File: config.mk
export PLATFORM = asap7
export DESIGN_NAME = sr_latch_sync
export DESIGN_NICKNAME = d
export VERILOG_FILES = /design/src/rtl/sr_latch_sync.sv
export SDC_FILE = /design/constraint.sdc
export NUM_CORES = 1
export LEC_CHECK = 0
export BUFFER_PORTS_ARGS = -buffer_cell BUFx3_ASAP7_75t_R
export CAP_MARGIN = 20
export CORE_AREA = 1 1 5.1 5.3
export CORNER = TC
export CTS_BUF_LIST = BUFx16f_ASAP7_75t_R
export CTS_CLUSTER_SIZE = 20
export DETAILED_ROUTE_END_ITERATION = 10
export DIE_AREA = 0 0 6.1 6.3
export PLACE_DENSITY = 0.33
export SETUP_SLACK_MARGIN = 40.0
export SLEW_MARGIN = 20
export SYNTH_ARGS = -nofsm -noshare
export SYNTH_HDL_FRONTEND = slang
export SYNTH_SLANG_ARGS = --single-unit
File: constraint.sdc
# times in ps, capacitances in fF
create_clock -name clk -period 130 [get_ports clk]
set_clock_uncertainty 20 [all_clocks]
set_input_delay 0 -clock clk [delete_from_list [all_inputs] [get_ports clk]]
set_output_delay 0 -clock clk [all_outputs]
set_load 2 [all_outputs]
File: src/rtl/sr_latch_sync.sv
// sr_latch_sync
//   Bank of WIDTH independent clocked set/reset bits. It replaces a
//   cross-coupled NOR SR latch in fully synchronous logic. The forbidden
//   S=R=1 input has a defined resolution and is reported on error outputs.
//
// Parameters
//   WIDTH       number of independent SR bits
//   INIT        value loaded into Q on reset
//   BOTH_POLICY resolution of S=R=1:
//               0 = hold, 1 = set-dominant, 2 or above = reset-dominant
//
// Ports
//   clk        rising-edge clock
//   rst        synchronous reset, active-high, has priority over S/R
//   S, R       per-bit set / reset requests, sampled on the rising edge
//   Q          stored state (registered)
//   Qbar       bitwise complement of Q
//   both_err   per-bit pulse, high for the cycle after S=R=1 was sampled
//   err_sticky high once any both_err event has occurred, cleared by rst
module sr_latch_sync #(
  parameter int               WIDTH       = 1,
  parameter logic [WIDTH-1:0] INIT        = '0,
  parameter int               BOTH_POLICY = 2
) (
  input  logic             clk,
  input  logic             rst,
  input  logic [WIDTH-1:0] S,
  input  logic [WIDTH-1:0] R,
  output logic [WIDTH-1:0] Q,
  output logic [WIDTH-1:0] Qbar,
  output logic [WIDTH-1:0] both_err,
  output logic             err_sticky
);

  logic [WIDTH-1:0] q_next;
  logic [WIDTH-1:0] both;

  assign both = S & R;

  always_comb begin
    q_next = Q;
    for (int i = 0; i < WIDTH; i++) begin
      case ({S[i], R[i]})
        2'b10:   q_next[i] = 1'b1;
        2'b01:   q_next[i] = 1'b0;
        2'b11: begin
          if (BOTH_POLICY == 0)      q_next[i] = Q[i];
          else if (BOTH_POLICY == 1) q_next[i] = 1'b1;
          else                       q_next[i] = 1'b0;
        end
        default: q_next[i] = Q[i];
      endcase
    end
  end

  always_ff @(posedge clk) begin
    if (rst) begin
      Q          <= INIT;
      both_err   <= '0;
      err_sticky <= 1'b0;
    end else begin
      Q          <= q_next;
      both_err   <= both;
      err_sticky <= err_sticky | (|both);
    end
  end

  // Derived from Q rather than a second register so Q and Qbar can
  // never disagree, even transiently.
  assign Qbar = ~Q;

endmodule

File: asap7_excerpts/config.mk
# Some lines of asap7/config.mk
# The design's config.mk overrides what is set with ?=.
export DONT_USE_CELLS          = *x1p*_ASAP7* *xp*_ASAP7*
export DONT_USE_CELLS          += SDF* ICG*
export MIN_ROUTING_LAYER       ?= M2
export MIN_CLK_ROUTING_LAYER   ?= M4
export MAX_ROUTING_LAYER       ?= M7
File: asap7_excerpts/tech.lef
# Some lines of asap7/lef/asap7_tech_1x_201209.lef
LAYER M1
  TYPE ROUTING ;
  DIRECTION VERTICAL ;
  PITCH 0.036 ;
  WIDTH 0.018 ;
END M1
LAYER M2
  TYPE ROUTING ;
  DIRECTION HORIZONTAL ;
  WIDTH 0.018 ;
  PITCH 0.045 0.036 ;
END M2
LAYER M3
  TYPE ROUTING ;
  DIRECTION VERTICAL ;
  PITCH 0.036 ;
  WIDTH 0.018 ;
END M3
LAYER M4
  TYPE ROUTING ;
  DIRECTION HORIZONTAL ;
  PITCH 0.048 ;
  WIDTH 0.024 ;
END M4
LAYER M5
  TYPE ROUTING ;
  DIRECTION VERTICAL ;
  PITCH 0.048 ;
  WIDTH 0.024 ;
END M5
LAYER M6
  TYPE ROUTING ;
  DIRECTION HORIZONTAL ;
  PITCH 0.064 ;
  WIDTH 0.032 ;
END M6
LAYER M7
  TYPE ROUTING ;
  DIRECTION VERTICAL ;
  PITCH 0.064 ;
  WIDTH 0.032 ;
  TYPE ROUTING ;
  DIRECTION VERTICAL ;
END M7
# Some lines of asap7/lef/asap7sc7p5t_28_R_1x_220121a.lef
SITE asap7sc7p5t
  CLASS CORE ;
  SIZE 0.054 BY 0.270 ;
END asap7sc7p5t
File: asap7_excerpts/setRC.tcl
# Some lines of asap7/setRC.tcl
# Resistance in kohm and capacitance in fF, per um of wire. Final timing uses extracted values instead.
set_layer_rc -layer M2 -resistance 4.62311E-02 -capacitance 1.84542E-01
set_layer_rc -layer M3 -resistance 3.63251E-02 -capacitance 1.53955E-01
set_layer_rc -layer M4 -resistance 2.03083E-02 -capacitance 1.89434E-01
set_layer_rc -layer M5 -resistance 1.93005E-02 -capacitance 1.71593E-01
set_layer_rc -layer M6 -resistance 1.18619E-02 -capacitance 1.76146E-01
set_layer_rc -layer M7 -resistance 1.25311E-02 -capacitance 1.47030E-01
set_wire_rc -signal -resistance 3.23151E-02 -capacitance 1.73323E-01
set_wire_rc -clock -resistance 5.13971E-02 -capacitance 1.44549E-01
File: asap7_excerpts/cells.lib
/* Excerpt of the cell library that the flow read, with its values unchanged. It holds, for a
   selection of cell families, the type with the most instances after synthesis (run 1). Some cells
   of the worst setup path after synthesis (run 1) are included. Delay tables are given for some
   arcs of that path, cut to the rows and columns near its slews and loads. The other tables are
   samples, cut to their first index points. All files have the units and conditions of the first.
   Everything else is left out. */
/* asap7/lib/NLDM/asap7sc7p5t_INVBUF_RVT_TT_nldm_220122.lib.gz */
library (asap7sc7p5t_INVBUF_RVT_TT_nldm_211120) {
  delay_model : table_lookup;
  capacitive_load_unit (1,ff);
  leakage_power_unit : "1pW";
  time_unit : "1ps";
  voltage_unit : "1V";
  input_threshold_pct_fall : 50;
  input_threshold_pct_rise : 50;
  nom_temperature : 25;
  nom_voltage : 0.7;
  output_threshold_pct_fall : 50;
  output_threshold_pct_rise : 50;
  slew_lower_threshold_pct_fall : 10;
  slew_lower_threshold_pct_rise : 10;
  slew_upper_threshold_pct_fall : 90;
  slew_upper_threshold_pct_rise : 90;
  operating_conditions (PVT_0P7V_25C) {
    process : 1;
    temperature : 25;
    voltage : 0.7;
  }
  lu_table_template (delay_template_7x7_x1) {
    variable_1 : input_net_transition;
    variable_2 : total_output_net_capacitance;
  }
  cell (INVx2_ASAP7_75t_R) {
    area : 0.05832;
    leakage_power () {
      value : 102.318;
    }
    pin (Y) {
      direction : output;
      function : "!A";
    }
    pin (A) {
      direction : input;
      capacitance : 1.19281;
    }
  }
  cell (INVx3_ASAP7_75t_R) {
    area : 0.0729;
    pin (Y) {
      direction : output;
      function : "!A";
      timing () {
        related_pin : "A";
        timing_sense : negative_unate;
        timing_type : combinational;
        cell_rise (delay_template_7x7_x1) {
          index_1 ("20, 40, 80");
          index_2 ("1.44, 2.88, 5.76");
          values ( \
            "9.74644, 12.6132, 17.0909", \
            "12.9711, 17.0825, 23.2044", \
            "17.4145, 23.0968, 31.5099" \
          );
        }
      }
    }
    pin (A) {
      direction : input;
      capacitance : 1.76686;
    }
  }
}
/* asap7/lib/NLDM/asap7sc7p5t_OA_RVT_TT_nldm_211120.lib.gz */
library (asap7sc7p5t_OA_RVT_TT_nldm_211120) {
  lu_table_template (delay_template_7x7_x1) {
    variable_1 : input_net_transition;
    variable_2 : total_output_net_capacitance;
  }
  cell (OA211x2_ASAP7_75t_R) {
    area : 0.11664;
    pin (Y) {
      direction : output;
      function : "(A1 * B * C) + (A2 * B * C)";
      timing () {
        related_pin : "A1";
        timing_sense : positive_unate;
        timing_type : combinational;
        cell_rise (delay_template_7x7_x1) {
          index_1 ("10, 20, 40");
          index_2 ("1.44, 2.88");
          values ( \
            "27.4444, 31.5952", \
            "30.5091, 34.6449", \
            "36.2462, 40.3988" \
          );
        }
      }
    }
    pin (A1) {
      direction : input;
      capacitance : 0.488092;
    }
    pin (A2) {
      direction : input;
      capacitance : 0.516908;
    }
    pin (B) {
      direction : input;
      capacitance : 0.393812;
    }
    pin (C) {
      direction : input;
      capacitance : 0.404454;
    }
  }
}
/* asap7/lib/NLDM/asap7sc7p5t_SEQ_RVT_TT_nldm_220123.lib */
library (asap7sc7p5t_SEQ_RVT_TT_nldm_220123) {
  lu_table_template (delay_template_7x7) {
    variable_1 : input_net_transition;
    variable_2 : total_output_net_capacitance;
  }
  power_lut_template (passive_power_template_7x1) {
    variable_1 : input_transition_time;
  }
  cell (DFFHQNx1_ASAP7_75t_R) {
    area : 0.2916;
    leakage_power () {
      value : 229.737;
    }
    pin (QN) {
      direction : output;
      function : "IQN";
      timing () {
        related_pin : "CLK";
        timing_sense : non_unate;
        timing_type : rising_edge;
        cell_fall (delay_template_7x7) {
          index_1 ("5, 10, 20");
          index_2 ("2.88, 5.76");
          values ( \
            "58.9449, 71.3712", \
            "60.6831, 73.1098", \
            "63.9543, 76.3841" \
          );
        }
      }
    }
    pin (CLK) {
      direction : input;
      capacitance : 0.474736;
      internal_power () {
        when : "(!D * !QN)";
        fall_power (passive_power_template_7x1) {
          index_1 ("5, 10, 20");
          values ( \
            "0.573837, 0.570405, 0.564506" \
          );
        }
      }
    }
    pin (D) {
      direction : input;
      capacitance : 0.558822;
    }
    ff (IQN,IQNN) {
      clocked_on : "CLK";
      next_state : "!D";
    }
  }
}
/* asap7/lib/NLDM/asap7sc7p5t_SIMPLE_RVT_TT_nldm_211120.lib.gz */
library (asap7sc7p5t_SIMPLE_RVT_TT_nldm_211120) {
  power_lut_template (power_template_7x7_x1) {
    variable_1 : input_transition_time;
    variable_2 : total_output_net_capacitance;
  }
  cell (AND2x2_ASAP7_75t_R) {
    area : 0.08748;
    leakage_power () {
      value : 149.786;
    }
    pin (Y) {
      direction : output;
      function : "(A * B)";
      internal_power () {
        related_pin : "B";
        rise_power (power_template_7x7_x1) {
          index_1 ("5, 10, 20");
          index_2 ("1.44, 2.88, 5.76");
          values ( \
            "0.175097, 0.183024, 0.191141", \
            "0.171715, 0.179555, 0.187858", \
            "0.165623, 0.170173, 0.177414" \
          );
        }
      }
    }
    pin (A) {
      direction : input;
      capacitance : 0.483326;
    }
    pin (B) {
      direction : input;
      capacitance : 0.526322;
    }
  }
}
### Yosys cells after proc, flatten, opt, wreduce, memory -nomap -nowiden

Index checks and enable logic that the tools add are counted.

| word-level totals | value |
|---|---|
| bits in registers | 3 |
| input bits | 4 |
| output and inout bits | 4 |

| operators by class | value |
|---|---|
| bitwise logic cells | 3 |
| equality and inequality tests | 3 |
| reduce and logical (&&, ||, !) cells | 2 |
| multiplexer cells | 1 |

Operators with widths:

| cell | count |
|---|---|
| $eq 2x2->1 const B | 2 |
| $eq 2x1->1 const B | 1 |
| $pmux 1 s2 | 1 |
| $reduce_bool 2->1 | 1 |
| $reduce_or 2->1 | 1 |
| $and 1x1->1 | 1 |
| $not 1->1 | 1 |
| $or 1x1->1 | 1 |

### Logic depth before layout (Yosys ltp)

Gate-level depths: netlist (run 1).

| logic depth | value |
|---|---|
| depth after elaboration | 3 |
| mapped depth | 2 |

### Least setup slack after synthesis (run 1)

No wires, ideal clock.

| timing | value |
|---|---|
| path type | register to register |
| from | register Q (netlist name) |
| to | register Q |
| stages on the path, launching flop included | 3 |
| library setup time | 20.1 ps |
| data arrival time | 104.4 ps |
| period minus slack after synthesis | 144.5 ps |
| path buffers | 0 |
| slack | -14.5 ps |
| cell sequence | DFFHQNx1 > INVx3 > OA211x2 |

RTL lines:

| element | RTL line | text |
|---|---|---|
| end signal, assigned | 62 | `Q <= q_next;` |
| end, declared | 29 | `output logic [WIDTH-1:0] Q,` |

### Final worst setup path (run 1)

| timing | value |
|---|---|
| from | register Q |
| to | output port Q |

No word-level cell between the ends.

### Cells and area after synthesis (run 1), for the excerpt's cell types

Cells by type:

| library cell | count | area of all instances (um2) |
|---|---|---|
| DFFHQNx1 | 3 | 0.875 |
| AND2x2 | 2 | 0.175 |
| INVx2 | 2 | 0.117 |
| OA211x2 | 1 | 0.117 |
| INVx3 | 1 | 0.073 |
| other types (2) | 3 | 0.190 |
| total | 12 | 1.545 |

### Cell delays on the worst setup path before layout (run 1)

No wires, ideal clock.

| start of the path | value |
|---|---|
| path type | register to register |
| launch clock arrival | 0.0 ps |

Arc by arc:

| library cell | arc | transitions | input slew (ps) | fanout | load (fF) | cell delay (ps) | arrival at the output (ps) |
|---|---|---|---|---|---|---|---|
| DFFHQNx1 | CLK->QN | rise->fall | 0.0 | 2 | 3.77 | 61.0 | 61.0 |
| INVx3 | A->Y | fall->rise | 40.6 | 2 | 2.48 | 16.0 | 77.1 |
| OA211x2 | A1->Y | rise->rise | 18.0 | 1 | 0.56 | 27.4 | 104.4 |

| at the end point | value |
|---|---|
| data arrival time | 104.4 ps |
| data required time | 89.9 ps |
| slack | -14.5 ps |

==> reports/qor.yml, run 1 <==
run_status: "finished, violations left"
violations: "setup timing"
cp-startpoint: "Q"
power.total_uw: 233
cp.arrival_ps: 122
ios: 8
antennaDiodeCount: 0
required_ps: 110
relSlewSlack_pct: 89.3
grt_pass1_wl_um: 64
ant_nets: 0
hold_slack_ps: 0.807
drc_errors: 0
slowest_delay_ps: 57
dp_hpwl_um: 26.2
area_growth_pct: 198
ys_seq_area_share_pct: 56.6
vias: 153
power_density_nw_per_um2: 50600
rsz0062_at_grt: "yes"
drv_slew: 0
power_leakage_uw: 0.00464
port_buffers: 7
hold_class: "in2reg"
track_usage_pct: 1.63
holdPathStages: 5
crit_slowest_cell: "DFFHQNx1"
finalCritPeriodShare_pct: 109
clk_pin_slew_ps: 6
fp.dieH_um: 6.30
cp_cell_sequence: "INVx3 -> BUFx6f"
die_w_um: 6.10
routed_wl_um: 35
clkLatencyLatePin_ps: 33
setup_viol: 5
cts_tree: "done"
rows: 15
grt_overflow: 0
cap_viol_max_count: 0
yosys_warnings: 1
min-delay-start: "rst"
drive_gt1_share_pct: 79.3
grt_pass1_vias: 167
core_um2: 16.4
crit_type: "reg2out"
dr.pass1.iters: 1
fin_area_um2: 4.61
tightest_slew_ps: 34.4
startpoint_type: "flip-flop"
crit_fanout: 2
htreeDepth: 1
drtIter0Drc: 0
multiInputGateArea_um2: 0.394
die_area_um2: 38.4
ys_types: 7
seq_area_um2: 0.875
gp_congestion: 0.468
cts.sinks: 3
ctsRootBufferMaster: "BUFx16f"
final_hold_viol_count: 0
worstSetupEndpointType: "output port"
synth_area_per_cell_um2: 0.129
via_per_inst: 2.59
syn_nets: 16
cts_made_buffers: 3
ys_ff_latch: 3
synthesis.area_um2: 1.55
min_period_ps: 142
fillers: 88
wire_per_inst_um: 0.593
fmax_ghz: 7.06
initial_utilization_pct: 9.42
nNetsFinal: 34
placed_cell_area_um2: 3.03
r2r-start: "err_sticky"
r2r_cells: 3
post-route-worst-setup-slack_ps: -11.6
ir_worst_vdd_v: 0.0103
synthCells: 12
clock_path_buffers: 2
grt_max_degree: 4
[power breakdown]
group          internal, uW  total [uW]  switching (uW)
Clock                   160         189            28.6
Combinational          9.56        14.5            4.89
Sequential             29.3        30.1           0.821
[synth_stat cells]
| master | n | area, um^2 |
|---|---|---|
| DFFHQNx1 | 3 | 0.875 |
| AND2x2 | 2 | 0.175 |
| INVx1 | 2 | 0.0875 |
| INVx2 | 2 | 0.117 |
| INVx3 | 1 | 0.0729 |
| OA211x2 | 1 | 0.117 |
| OA21x2 | 1 | 0.102 |
[state kept, by name, summed over array words and instances (netlist names)]
| register | count |
|---|---|
| err_sticky | 1 |
| both_err | 1 |
| Q | 1 |
[final cells by class]
class | instances | share of cell area [%]
Multi-Input combinational cell | 4 | 8.54
Tap cell | 30 | 19.0
Sequential cell | 3 | 19.0
Clock inverter | 1 | 0.949
Inverter | 5 | 6.01
Clock buffer | 3 | 20.9
Timing Repair Buffer | 13 | 25.6
[logic make-up after synthesis]
family / synth area share (%)
flip-flops: 56.6
buffers and inverters: 17.9
AO/OA/AOI/OAI: 14.2
AND/OR/NAND/NOR: 11.3
[metrics by stage]
| stage | setup TNS, ps | worst slack, ps | util, % | instances |
|---|---|---|---|---|
| after floorplan | -14.1 | -14.1 | - | 12 |
| after global placement | -2.92 | -2.92 | 18.5 | 49 |
| after detailed placement | -3.38 | -3.38 | 18.5 | 49 |
| after CTS | -32.0 | -12.6 | 28.1 | 59 |
| after global routing | -44.4 | -15.3 | 28.1 | 59 |
| final | -28.5 | -11.6 | 28.1 | 59 |
[metal layers]
layer	wire length, um	up-vias	GRT usage [%]	part of all wire [%]
M4	7	4	2.29	20
M6	0	0	0	0
M3	11	16	1.87	31
M1	-	67	-	-
M5	2	0	1.63	5.7
M2	15	66	2.76	43
M7	0	-	0	0
[placed cells by master (no fill, tap or decap)]
master / count
INVx1: 3
BUFx3: 6
BUFx2: 5
INVx2: 2
OA21x2: 1
OA211x2: 1
BUFx6f: 2
AND2x2: 2
DFFHQNx1: 3
INVx3: 1
BUFx16f: 3
[worst paths after layout]
path                                   end  slack, ps
worst max register to register  err_sticky         -3
worst max-delay path                     Q        -12
worst min-delay path            err_sticky        0.8
worst min register to register           Q         65
[timing repair]
action,4_1_cts,5_1_grt
endpoints found under the setup margin,6,6
setup buffers,1,0
pin swaps,1,0
hold buffers,5,0
gates resized for setup,2,0
endpoints found under the hold margin,3,0
[critical path: cells and delay by family, from the launching register on]
kind / cells / cell delay (ps)
buffers and inverters: 2 / 30
flip-flops: 1 / 57
No activity file was read; power rests on OpenSTA's default activity.
==> run 2, diff against run 1 <==
--- a/config.mk
+++ b/config.mk
@@ -5,15 +5,14 @@
 export SDC_FILE = /design/constraint.sdc
 export NUM_CORES = 1
 export LEC_CHECK = 0
+export ABC_AREA = 1
 export BUFFER_PORTS_ARGS = -buffer_cell BUFx3_ASAP7_75t_R
-export CAP_MARGIN = 20
 export CORE_AREA = 1 1 5.1 5.3
 export CORNER = TC
 export CTS_BUF_LIST = BUFx16f_ASAP7_75t_R
-export CTS_CLUSTER_SIZE = 20
 export DETAILED_ROUTE_END_ITERATION = 10
 export DIE_AREA = 0 0 6.1 6.3
-export PLACE_DENSITY = 0.33
+export PLACE_DENSITY = 0.35
 export SETUP_SLACK_MARGIN = 40.0
 export SLEW_MARGIN = 20
 export SYNTH_ARGS = -nofsm -noshare
==> run 2 against run 1 <==
  * Largest cell class unchanged
  * Final cell count up 6.8%
  * Total power rose by 1.5%
  * Maximum frequency is 3.7% lower
  * Combinational power up 30%
  * Clock power is essentially flat
  * Synthesized area is 26% higher
  * Sequential power hardly changed
  * Utilization up 3.5 points
  * Worst setup slack lost 5.4 ps
  * Register-to-register slack worse by 14 ps
  * Final area increased by 12%
  * The flow finishes with violations (hold timing, setup timing)
  * Highest routed layer unchanged
  * Global-route usage increased by 0.33 points
==> reports/qor.yml, run 2 <==
grt_pass1_vias: 206
ctsRootBufferMaster: "BUFx16f"
ant_nets: 0
relSlewSlack_pct: 87.1
clk_pin_slew_ps: 6
port_buffers: 7
ys_types: 8
ys_top_cells_by_area: "DFFHQNx1 45%, NAND2x2 15%, NOR2x2 15%, AOI21x1 6.0%, INVx2 6.0%"
via_per_inst: 2.81
dr.pass1.iters: 1
crit_fanout: 2
synth_area_per_cell_um2: 0.140
routed_wl_um: 44
cts_made_buffers: 3
gp_congestion: 0.457
crit_type: "reg2out"
drive_gt1_share_pct: 75.8
finalCritPeriodShare_pct: 113
r2r_end: "Q"
ir_worst_vdd_v: 0.0112
reg_top3: "Q (1), both_err (1), err_sticky (1)"
hold_slack_ps: -7.13
cap_viol_max_count: 0
crit_end: "Q"
synthesis.area_um2: 1.95
place_inst: 51
synth_top_cell_area_share_pct: 44.8
fmax_ghz: 6.81
setup_viol: 4
dp_hpwl_um: 30.4
tns_ps: -53.5
track_usage_pct: 1.96
use_m3_pct: 3.58
drv_slew: 0
htreeDepth: 1
synthCells: 14
clock_path_buffers: 2
rsz0062_at_grt: "yes"
final_common_cell: "BUFx3"
yosys_warnings: 1
grt_max_degree: 4
area_growth_pct: 165
vias: 177
hold_buffers: 6
grtUsagem2_pct: 1.73
busiest_layer: "M3"
cp-startpoint: "Q"
core_um2: 16.4
startpoint_type: "flip-flop"
drtIter0Drc: 0
required_ps: 110
min_period_ps: 147
run_status: "finished, violations left"
synth_most_common_cell: "DFFHQNx1"
final_cell_mix: "7 x BUFx3, 6 x BUFx2, 3 x DFFHQNx1, 3 x INVx1, 3 x BUFx16f"
rows: 15
nNetsFinal: 38
power_density_nw_per_um2: 45700
worstSetupEndpointType: "output port"
ios: 8
clkLatencyLatePin_ps: 33
die_w_um: 6.10
reg2reg_slack_ps: -17
drc_errors: 0
yosys.area.top_type: "DFFHQNx1"
violations: "hold timing, setup timing"
tightest_slew_ps: 41.1
power.total_uw: 236
async_flop_share_pct: 0
r2r-start: "Q"
cts_tree: "done"
ys_top_cells_by_count: "3 x DFFHQNx1, 2 x INVx1, 2 x INVx2, 2 x NAND2x2, 2 x NOR2x2"
cts.sinks: 3
stdcell_count: 63
ys_seq_area_share_pct: 44.8
post-route-worst-setup-slack_ps: -16.9
final_hold_viol_count: 2
r2r_cells: 4
grt_use_m4_pct: 1.15
ys.flop_type: "DFFHQNx1"
syn_nets: 18
die_area_um2: 38.4
cp.arrival_ps: 127
grt_overflow: 0
initial_utilization_pct: 11.9
ys_ff_latch: 3
hold_class: "in2reg"
fp.dieH_um: 6.30
antennaDiodeCount: 0
grt_pass1_wl_um: 74
power_leakage_uw: 0.00503
wire_per_inst_um: 0.698
[run 2: cell count changes in the layout (fill, tap and decap cells not counted), sizes merged]
cell	change
NOR2	+3
AND2	-2
BUF	+2
NAND2	+2
AOI21	+1
OA21	-1
OA211	-1
[run 2: where the power goes]
part           switching [uW]  internal, uW
Combinational            8.32          10.5
Clock                    27.4           160
Sequential              0.984          29.3
[run 2: what timing repair did]
item / in CTS / in global routing
setup buffers: 2 / 0
endpoints found under the setup margin: 6 / 6
pin swaps: 1 / 0
endpoints found under the hold margin: 3 / 2
gates resized for setup: 2 / 0
[run 2: stage by stage]
stage | worst slack (ps) | util (%) | hold slack, ps | instance area (um^2)
floorplan | -10.9 | - | -25.3 | 1.95
global placement | -1.62 | 21.0 | -5.17 | 3.44
detailed placement | -3.37 | 21.0 | -5.57 | 3.44
CTS | -17.0 | 31.6 | -6.69 | 5.18
global route | -19.9 | 31.6 | -5.76 | 5.18
finish | -16.9 | 31.6 | -7.13 | 5.18
[run 2: kinds of logic after synthesis]
group	share of synthesized area, %
AND/OR/NAND/NOR	34.3
buffers and inverters	14.9
flip-flops	44.8
AO/OA/AOI/OAI	5.97
[run 2: final cells by class]
cell class | count | area, um^2
clock buffers | 3 | 0.962
clock inverters | 1 | 0.0437
fillers | 78 | 11.2
inverters | 5 | 0.292
multi-input cells | 6 | 0.787
flip-flops and latches | 3 | 0.875
well taps | 30 | 0.875
repair buffers | 15 | 1.34
[run 2: worst min path at each step]
| stage | slack (ps) | from | endpoint | cells past startpoint |
|---|---|---|---|---|
| floorplan | -25 | rst | err_sticky | 1 |
| finish | -7 | rst | err_sticky | 4 |
| global placement | -5 | rst | err_sticky | 2 |
| global route | -6 | rst | err_sticky | 4 |
| CTS | -7 | rst | err_sticky | 4 |
| detailed placement | -6 | rst | err_sticky | 2 |
[run 2: per-layer routing]
| layer | routed length, um | vias to the layer above |
|---|---|---|
| M4 | 4 | 10 |
| M6 | 0 | 0 |
| M3 | 23 | 11 |
| M5 | 7 | 0 |
| M1 | - | 75 |
| M2 | 8 | 81 |
| M7 | 0 | - |
[run 2: worst max-delay path, cell delays in order (launching register included)]
cell      delay [ps]
DFFHQNx1          61
INVx4             14
BUFx6f            18
==> run 3, diff against run 2 <==
--- a/config.mk
+++ b/config.mk
@@ -13,7 +13,6 @@
 export DETAILED_ROUTE_END_ITERATION = 10
 export DIE_AREA = 0 0 6.1 6.3
 export PLACE_DENSITY = 0.35
-export SETUP_SLACK_MARGIN = 40.0
 export SLEW_MARGIN = 20
 export SYNTH_ARGS = -nofsm -noshare
 export SYNTH_HDL_FRONTEND = slang
==> run 3 against run 2 <==
  * The flow finishes with violations (setup timing)
  * Wire length grew 4.5%
  * Sequential share of layout area decreased by 0.69 points
  * Via count grew 6.8%
  * Register-to-register slack about the same
  * Sequential cell count unchanged
  * Global-route usage rose by 0.13 points
  * Clock-buffer cell count unchanged
  * Worst setup slack about the same
==> reports/qor.yml, run 3 (same netlist as run 2, synthesis figures left out) <==
run_status: "finished, violations left"
violations: "setup timing"
rsz0062_at_grt: "yes"
ant_nets: 0
drc_errors: 0
drv_slew: 0
cts_tree: "done"
ctsRootBufferMaster: "BUFx16f"
fin_area_um2: 5.39
cap_viol_max_count: 0
track_usage_pct: 2.10
reg2reg_slack_ps: -16
fp.dieH_um: 6.30
r2r_end: "Q"
grt_overflow: 0
slowest_delay_ps: 61
final_common_cell: "BUFx2"
ir_worst_vdd_v: 0.0113
min-delay-start: "S"
gp_congestion: 0.457
min_to: "err_sticky"
drive_gt1_share_pct: 77.8
die_area_um2: 38.4
fillers: 81
antennaDiodeCount: 0
core_um2: 16.4
holdPathStages: 5
startpoint_type: "flip-flop"
grt_pass1_wl_um: 80
drtIter0Drc: 0
dr.pass1.iters: 1
crit_fanout: 2
cts.sinks: 3
reg_top3: "Q (1), both_err (1), err_sticky (1)"
die_w_um: 6.10
fmax_ghz: 6.80
r2r-start: "Q"
setup_viol: 4
crit_type: "reg2out"
worstSetupEndpointType: "output port"
placed_cell_area_um2: 3.44
rows: 15
nNetsFinal: 41
htreeDepth: 1
grt_pass1_vias: 220
power_leakage_uw: 0.00529
post-route-worst-setup-slack_ps: -17.0
cp_cell_sequence: "INVx4 -> BUFx6f"
relSlewSlack_pct: 87.1
required_ps: 110
place_inst: 51
tns_ps: -52.8
min_period_ps: 147
final_cell_mix: "9 x BUFx2, 7 x BUFx3, 3 x DFFHQNx1, 3 x INVx1, 3 x BUFx16f"
routed_wl_um: 46
cp.arrival_ps: 127
clkLatencyLatePin_ps: 33
area_growth_pct: 176
finalCritPeriodShare_pct: 113
clock_path_buffers: 2
crit_slowest_cell: "DFFHQNx1"
r2r_cells: 4
power.total_uw: 238
final_hold_viol_count: 0
initial_utilization_pct: 11.9
grt_max_degree: 4
wire_per_inst_um: 0.697
power_density_nw_per_um2: 44100
via_per_inst: 2.86
tightest_slew_ps: 41.1
vias: 189
port_buffers: 7
ios: 8
clk_pin_slew_ps: 6
stdcell_count: 66
dp_hpwl_um: 30.4
hold_class: "in2reg"
cts_made_buffers: 3
-- run 3: changes by cell type in the layout (fill, tap and decap cells not counted), sizes merged --
| cell | before | now |
|---|---|---|
| BUF | 18 | 21 |
-- run 3: critical path: cells and delay by family, from the launching register on --
family	cells	cell delay (ps)
buffers and inverters	2	32
DFF	1	61
-- run 3: area by class of cell --
type                    count  area (um^2)  area share, %
clock buffers               3        0.962           17.8
clock inverters             1       0.0437          0.811
inverters                   5        0.292           5.41
multi-input cells           6        0.787           14.6
flip-flops and latches      3        0.875           16.2
well taps                  30        0.875           16.2
repair buffers             18         1.56           28.9
-- run 3: worst max-delay path by stage --
| stage | from | end | slack [ps] | cells past startpoint |
|---|---|---|---|---|
| final | Q | Q | -17 | 2 |
| after global routing | Q | Q | -20 | 2 |
| after CTS | Q | Q | -17 | 2 |
| after detailed placement | Q | Q | -3 | 3 |
| after global placement | Q | Q | -2 | 3 |
| after floorplan | Q | Q | -11 | 3 |
-- run 3: per-layer routing --
| layer | wire length [um] | share of wire [%] | GRT usage, % | up-vias |
|---|---|---|---|---|
| M1 | - | - | - | 81 |
| M6 | 0 | 0 | 0 | 0 |
| M3 | 25 | 54 | 4.07 | 11 |
| M2 | 8 | 17 | 1.84 | 87 |
| M4 | 4 | 8.7 | 1.15 | 10 |
| M5 | 7 | 15 | 3.37 | 0 |
| M7 | 0 | 0 | 0 | - |
-- run 3: power by group --
| part | total, uW | internal (uW) | switching, uW |
|---|---|---|---|
| clock network | 188 | 160 | 27.6 |
| logic | 20.2 | 11.5 | 8.69 |
| registers | 30.3 | 29.3 | 0.982 |
| total | 238 | 201 | 37.2 |
-- run 3: stage by stage --
stage                     hold WS [ps]  utilization [%]  setup slack, ps
after floorplan                  -25.3                -            -10.9
after global placement           -5.17             21.0            -1.62
after detailed placement         -5.57             21.0            -3.37
after CTS                         6.01             32.9            -17.0
after global routing              7.30             32.9            -19.9
final                             5.78             32.9            -17.0
-- run 3: repair_timing --
item                                   in CTS  in global routing
setup buffers                               2                  0
hold buffers                                9                  0
setup endpoints to repair                   4                  5
pin swaps                                   1                  0
endpoints found under the hold margin       3                  0
resized for setup                           2                  0
